### src/rtl/interp_coef_seq.sv
// Read-side sequencer for the polyphase interpolation coefficient RAM (port 2).
// Sweeps every phase/tap address in order and streams coefficients over valid/ready.
module interp_coef_seq #(
    parameter int unsigned PHASES = 5,
    parameter int unsigned TAPS   = 8,
    parameter int unsigned ADDR_W = 6,
    parameter int unsigned DATA_W = 32
) (
    input  logic              clk,
    input  logic              reset_n,
    input  logic              start,
    input  logic              abort,
    output logic              busy,
    output logic [ADDR_W-1:0] ram_address,
    output logic              ram_chipselect,
    output logic              ram_write,
    output logic              ram_clken,
    input  logic [DATA_W-1:0] ram_readdata,
    output logic              out_valid,
    input  logic              out_ready,
    output logic [DATA_W-1:0] out_coef,
    output logic [2:0]        out_phase,
    output logic [2:0]        out_tap,
    output logic              out_last
);

    localparam int unsigned TAP_W      = (TAPS > 1) ? $clog2(TAPS) : 1;
    localparam int unsigned FIFO_DEPTH = 4;
    localparam int unsigned ENTRY_W    = DATA_W + 3 + 3 + 1;

    typedef enum logic [1:0] {
        StIdle,
        StRun,
        StDrain
    } state_e;

    state_e state_q, state_d;

    logic [2:0]       phase_q, phase_d;
    logic [TAP_W-1:0] tap_q, tap_d;

    logic             issue;
    logic             issue_last;
    logic [2:0]       credit;
    logic             push;
    logic             pop;

    // One-stage tag register travelling alongside the RAM read.
    logic             rd_pending_q;
    logic [2:0]       tag_phase_q;
    logic [TAP_W-1:0] tag_tap_q;
    logic             tag_last_q;

    logic [ENTRY_W-1:0] fifo_mem [FIFO_DEPTH];
    logic [1:0]         wr_ptr_q;
    logic [1:0]         rd_ptr_q;
    logic [2:0]         occ_q;
    logic [ENTRY_W-1:0] head;

    assign issue_last = (phase_q == 3'(PHASES - 1)) && (tap_q == TAP_W'(TAPS - 1));

    // Reserve FIFO room for the beat about to be issued and the one still in flight.
    assign credit = occ_q + {2'b00, rd_pending_q};
    assign issue  = (state_q == StRun) && !abort && (credit <= 3'd2);

    assign push = rd_pending_q && !abort;
    assign pop  = out_valid && out_ready;

    // ---------------------------------------------------------------- state register
    always_ff @(posedge clk or negedge reset_n) begin
        if (!reset_n) begin
            state_q <= StIdle;
        end else begin
            state_q <= state_d;
        end
    end

    // ---------------------------------------------------------------- next state
    always_comb begin
        state_d = state_q;
        if (abort) begin
            state_d = StIdle;
        end else begin
            unique case (state_q)
                StIdle:  if (start) state_d = StRun;
                StRun:   if (issue && issue_last) state_d = StDrain;
                StDrain: if (pop && out_last) state_d = StIdle;
                default: state_d = StIdle;
            endcase
        end
    end

    // ---------------------------------------------------------------- outputs
    always_comb begin
        busy           = (state_q != StIdle);
        ram_chipselect = issue;
        ram_address    = ADDR_W'({phase_q, tap_q});
        ram_write      = 1'b0;
        ram_clken      = 1'b1;
        out_valid      = (occ_q != 3'd0);
        out_coef       = '0;
        out_phase      = '0;
        out_tap        = '0;
        out_last       = 1'b0;
        if (out_valid) begin
            out_coef  = head[ENTRY_W-1 -: DATA_W];
            out_phase = head[6:4];
            out_tap   = head[3:1];
            out_last  = head[0];
        end
    end

    // ---------------------------------------------------------------- address counters
    always_comb begin
        phase_d = phase_q;
        tap_d   = tap_q;
        if (state_q == StIdle && start && !abort) begin
            phase_d = '0;
            tap_d   = '0;
        end else if (issue && !issue_last) begin
            tap_d = tap_q + 1'b1;
            if (tap_q == TAP_W'(TAPS - 1)) begin
                phase_d = phase_q + 1'b1;
            end
        end
    end

    always_ff @(posedge clk or negedge reset_n) begin
        if (!reset_n) begin
            phase_q <= '0;
            tap_q   <= '0;
        end else begin
            phase_q <= phase_d;
            tap_q   <= tap_d;
        end
    end

    // ---------------------------------------------------------------- read tags
    always_ff @(posedge clk or negedge reset_n) begin
        if (!reset_n) begin
            rd_pending_q <= 1'b0;
            tag_phase_q  <= '0;
            tag_tap_q    <= '0;
            tag_last_q   <= 1'b0;
        end else begin
            rd_pending_q <= issue;
            if (issue) begin
                tag_phase_q <= phase_q;
                tag_tap_q   <= tap_q;
                tag_last_q  <= issue_last;
            end
        end
    end

    // ---------------------------------------------------------------- output FIFO
    always_ff @(posedge clk or negedge reset_n) begin
        if (!reset_n) begin
            wr_ptr_q <= '0;
            rd_ptr_q <= '0;
            occ_q    <= '0;
        end else if (abort) begin
            wr_ptr_q <= '0;
            rd_ptr_q <= '0;
            occ_q    <= '0;
        end else begin
            if (push) wr_ptr_q <= wr_ptr_q + 1'b1;
            if (pop)  rd_ptr_q <= rd_ptr_q + 1'b1;
            unique case ({push, pop})
                2'b10:   occ_q <= occ_q + 1'b1;
                2'b01:   occ_q <= occ_q - 1'b1;
                default: occ_q <= occ_q;
            endcase
        end
    end

    // Storage needs no reset: outputs are masked while the FIFO is empty.
    always_ff @(posedge clk) begin
        if (push) begin
            fifo_mem[wr_ptr_q] <= {ram_readdata, tag_phase_q, 3'(tag_tap_q), tag_last_q};
        end
    end

    assign head = fifo_mem[rd_ptr_q];

endmodule

### config.mk
export PLATFORM = asap7
export DESIGN_NAME = interp_coef_seq
export DESIGN_NICKNAME = d
export VERILOG_FILES = /design/src/rtl/interp_coef_seq.sv
export SDC_FILE = /design/constraint.sdc
export NUM_CORES = 1
export LEC_CHECK = 0
export BUFFER_PORTS_ARGS = -buffer_cell BUFx2_ASAP7_75t_R
export CAP_MARGIN = 20
export CORE_ASPECT_RATIO = 1.5
export CORE_UTILIZATION = 49
export CORNER = TC
export DETAILED_ROUTE_END_ITERATION = 16
export GPL_TIMING_DRIVEN = 0
export PLACE_DENSITY = 0.72
export SLEW_MARGIN = 20
export SYNTH_ARGS = -nofsm -noshare
export SYNTH_HDL_FRONTEND = slang
export SYNTH_SLANG_ARGS = --single-unit
export TNS_END_PERCENT = 100
### constraint.sdc
# times in ps, capacitances in fF
create_clock -name clk -period 380 [get_ports clk]
set_input_delay 76 -clock clk [delete_from_list [all_inputs] [get_ports clk]]
set_output_delay 76 -clock clk [all_outputs]
set_load 5 [all_outputs]
Yosys cells after proc, flatten, opt, wreduce, memory -nomap -nowiden
Memory sizes are Yosys's and may differ from the RTL's.
Index checks and enable logic that the tools add are counted.
Word-level totals
  register bits: 23
  bits in read-only memories: 0
  output and inout port bits: 50
  memories kept: 1
  word-level logic and storage cells: 72
  input bits: 37
  latch bits: 0
  bits in writable memories: 156
Cells by class
  $mul: 0
  bitwise gates (word level): 0
  shifts and indexed selects: 0
  $lt $le $gt $ge: 1
  eq/ne operators: 9
  reductions and logical operators: 22
  divide/modulo/power cells: 0
  add/sub/neg operators: 7
  multiplexer cells: 22
Memory list
  fifo_mem: words 4, width 39, read ports 1, clocked after memory_dff 0, wr ports 1, line 54  | logic [ENTRY_W-1:0] fifo_mem [FIFO_DEPTH];
Operators by type and width (number)
  $mux 32: 1
  $mux 3: 8
  $mux 2: 8
  $logic_and 1x1->1: 10
  $reduce_bool 2->1: 5
  $add 3x1->3 const B: 3
  $eq 3x3->1 const B: 2
  $ne 3x3->1 const B: 2
  $pmux 2 s3: 1
  $pmux 3 s2: 1
  $reduce_bool 3->1: 2
  $add 2x1->2 const B: 2
  $eq 2x1->1 const B: 2
  $eq 2x2->1 const B: 2
  $add 3x1->3: 1
  $le 3x2->1 const B: 1
  $mux 1: 3
  $ne 3x2->1 const B: 1
  $reduce_and 3->1: 1
  $sub 3x1->3 const B: 1
  $logic_not 1->1: 2
  $logic_not 2->1: 1
  $reduce_and 2->1: 1

Logic depth before layout (Yosys ltp)
  depth after elaboration: 7
  mapped depth: 8
  mapped depth without buffers: 8

Worst setup path before layout
Ideal clock, no wire load.
  kind: flip-flop to flip-flop
  start point: reg occ_q[0]
  end point: reg occ_q[2]
  required time: 356.9 ps
  stages on the path, launching flop included: 9
  library setup time: 23.1 ps
  buffers on the path: 0
  clock period less this slack: 330.8 ps
  path slack: 49.2 ps
  arrival time: 307.7 ps
  cells stage by stage: DFFASRHQNx1 AND3x1 INVx1 OA211x2 FAx1 INVx1 OA211x2 OR3x1 AOI21x1
Between the ends
  cells in the longest elaborated chain, start to end: 5
  elaborated cells on any way between the ends: 9
  those cells by class: add/sub: 2; eq/ne: 2; mux: 2; reduce/logical: 3
Ends and longest elaborated chain
  from (decl): line 57  | logic [2:0] occ_q;
  from (signal assigned): line 169  | 2'b10: occ_q <= occ_q + 1'b1;
  from (signal assigned): line 170  | 2'b01: occ_q <= occ_q - 1'b1;
  from (signal assigned): line 171  | default: occ_q <= occ_q;
  branches (longest 5 deep; another with $sub 3x1->3)
Parallel ways; which one is timed is not known.
A chain may end at the register's enable or synchronous reset.

Worst setup path after layout
  start point: reg rd_ptr_q[0]
  end point: out out_coef[2]
Between the ends
  cells in the longest elaborated chain, start to end: 2
Ends and longest elaborated chain
  from (decl): line 56  | logic [1:0] rd_ptr_q;
  from (signal assigned): line 167  | if (pop) rd_ptr_q <= rd_ptr_q + 1'b1;
  $mem_v2 4x39
  $mux 32: line 105  | if (out_valid) begin
  to (decl): line 21  | output logic [DATA_W-1:0] out_coef,
No other way between the ends.

==> run metrics <==
worst hold stages 2; Net Switching 991.2 uW; r2r startpoint occ_q[0]$_DFFE_PN0P_; HPWL Detailed 1.987 mm; RePlAce Congestion 0.5578; total CTS buffers 17; min Tclk post-route 404.7 ps; slowest stage delay, CP 57 ps; Static Leak 153.0 nW; fraction of registers with async set/reset 12.85%; num ports 87; routed wl M3 1.587 mm; Clk pwr share 17.4%; M2 wire length 1.000 mm; CP delay by family, top buffers and inverters; Comb pwr share 50.3%; sequential share of power 32.4%; Post-Syn Area 121.4 um2; crit end category output port; Die Width 14.85 um; status finished with violations; Max Cap Viol 0; first-pass GRT wire length 4.349 mm; top metal layer carrying routed signals M5; Setup crit end out_coef[2]; Net count, final 1146; Synth top area share 37.48%; worst path bufs/invs 5; final WL 2.916 mm; register area 54.21 um2; Startpoint Class flop; CP Max Fanout 6; Tcrit/Tclk final 106.5%; most frequent cell after synthesis DFFHQNx1; Commonest cells post-synth DFFHQNx1, AO21x1, INVx1; Yosys warning count 1; crit path cell chain BUFx3, BUFx6f, BUFx12f, BUFx12f, NAND2x1, OA211x2, OA21x2, BUFx6f; Post-Syn Instances 951; Slew headroom 66.89%; Buffers on Ports 83; Worst-path clk slew 21 ps; failing checks negative setup slack; 1st-iter DRT viols 201; TritonCTS clock tree done; Placed Area 132.6 um2; CP required 304 ps; pwr dens 19290 mW/mm2; vias in the first global route 8251; total die area 315.9 um2; area leader, netlist DFFHQNx1; clock root cell BUFx4; post-DR wirelength/cell 2.309 um; core footprint 245.3 um2; Detail Route Antenna Nets 0; DRC errors left 0; std cell rows 71; final setup margin -24.67 ps; unrepaired setup endpoints after global routing true; Final Slew Violations 0; Die Y 21.28 um; via count 8894; worst hold-check path type primary input to flop; GRT overflow 0; internal power 1.859 mW; top_reg_cell synth DFFHQNx1; Syn Area/Cell 0.1276 um2; Netlist cell types 32; Initial DRT Pass Iterations 4; Slew @ Worst Pin 105.9 ps; WL M4 235 um; final core occ 60.22%; maximum clock insertion buffer count 2; FF-to-FF path depth 9; Setup CP Type flop to output port; largest net degree at the start of global routing 24; Crit-path slowest cell DFFASRHQNx1; worst-skew pair later-pin latency 88 ps; sequential element share of the synthesized area 44.66%; Peak supply drop 0.004830 V; Arr. time, crit path 329 ps; Area growth syn-to-layout 21.73%; fill count 1284; sw frac 34.78%; area occupied by multi-input gates 56.89 um2; diode count 0; initial core utilization 49.47%; TritonCTS sink count 179; #FFs+latches synth 179; Levels on crit path 8; Final Skew 8.047 ps; Final Hold Viols 0; share of layout cells above drive strength 1 40.68%; FF-to-FF End occ_q[2]$_DFFE_PN0P_; vias per cell 7.042; crit path launch rd_ptr_q[0]$_DFFE_PN0P_; DP Worst Slack 21.01 ps; fmax 2.471 GHz; Total GRT Usage 11.13%; R2R setup slack 56 ps; htree depth 4; Final Cell Area 147.8 um2; largest cells by area after synthesis DFFHQNx1, AO21x1, OA211x2; Setup violations, final 39
## final cells by class
class                      count  area share, %
buffer                        71          5.486
sequential                   179          36.69
multi-input combinational    593          38.50
tie                           25         0.7401
clock buffer                  23          3.276
tap                          142          2.802
clock inverter                 9         0.6513
inverter                     105          3.138
timing repair buffer         116          8.713
## flip-flops by register name (all words and copies together), names as in the netlist
register,count
fifo_mem,156
occ_q,3
phase_q,3
tag_phase_q,3
tag_tap_q,3
tap_q,3
rd_ptr_q,2
state_q,2
wr_ptr_q,2
rd_pending_q,1
tag_last_q,1
## per-stage QoR
| step | total power [mW] | instances | hold slack (ps) | TNS, ps |
|---|---|---|---|---|
| floorplan | 1.834 | 974 | 52.07 | 0 |
| global placement | 2.063 | 1199 | 53.30 | 0 |
| detailed placement | 2.070 | 1199 | 53.80 | 0 |
| CTS | 2.828 | 1252 | 0.9605 | -736.0 |
| global route | 2.922 | 1263 | 9.053 | -1229 |
| finish | 2.850 | 1263 | 13.57 | -771.3 |
## logic make-up after synthesis
family,share of synthesized area [%]
AOI/OAI and AO/OA,25.65
xor gates and xnor gates,0.2643
adders and majority gates,0.1682
buffers and inverters,8.505
DFF,44.66
other,0.07207
and+or+nand+nor,20.68
## per-layer routing
metal	vias up	track usage, %
M7	-	0
M6	0	0
M5	0	2.860
M4	79	2.610
M3	477	25.88
M2	4917	22.10
M1	3421	-
## placed cells by master (no fill, tap or decap), types with 6 or more instances in the layout
cell and count:
INVx1 103, BUFx3 46, TIEHIx1 24, NAND2x1 99, OA21x2 69, BUFx4f 6
OA211x2 81, OR3x1 8, DFFASRHQNx1 23, BUFx12f 16, BUFx6f 47, BUFx2 74
NOR2x1 65, OR4x1 7, AND2x2 77, INVx3 7, AND3x1 13, AO21x1 134
BUFx10 18, OAI21x1 6, DFFHQNx1 156, AOI21x1 16
## what timing repair did
| item | in CTS | in global routing |
|---|---|---|
| hold endpoints to repair | 0 | 3 |
| cloned | 5 | 1 |
| pin swaps | 6 | 15 |
| setup buffers | 16 | 9 |
| setup endpoints to repair | 41 | 41 |
| gates resized for setup | 191 | 15 |
| hold buffers | 0 | 2 |
## power groups by stage
| stage | clock network, mW | logic (mW) | registers (mW) |
|---|---|---|---|
| 2_1_floorplan | 0 | 0.902 | 0.932 |
| 3_3_place_gp | 0 | 1.12 | 0.943 |
| 3_5_place_dp | 0 | 1.12 | 0.945 |
| 4_1_cts | 0.494 | 1.41 | 0.923 |
| 5_1_grt | 0.510 | 1.48 | 0.930 |
| 6_report | 0.495 | 1.43 | 0.922 |
## how the worst min path moves through the flow
stage,from,end
2_1_floorplan,fifo_mem[2][0]$_DFFE_PP_,fifo_mem[2][0]$_DFFE_PP_
3_3_place_gp,fifo_mem[2][0]$_DFFE_PP_,fifo_mem[2][0]$_DFFE_PP_
3_5_place_dp,fifo_mem[2][0]$_DFFE_PP_,fifo_mem[2][0]$_DFFE_PP_
4_1_cts,reset_n,phase_q[1]$_DFFE_PN0P_
5_1_grt,ram_readdata[26],fifo_mem[3][33]$_DFFE_PP_
6_report,ram_readdata[12],fifo_mem[3][19]$_DFFE_PP_
(Power assumes the default switching activity.)
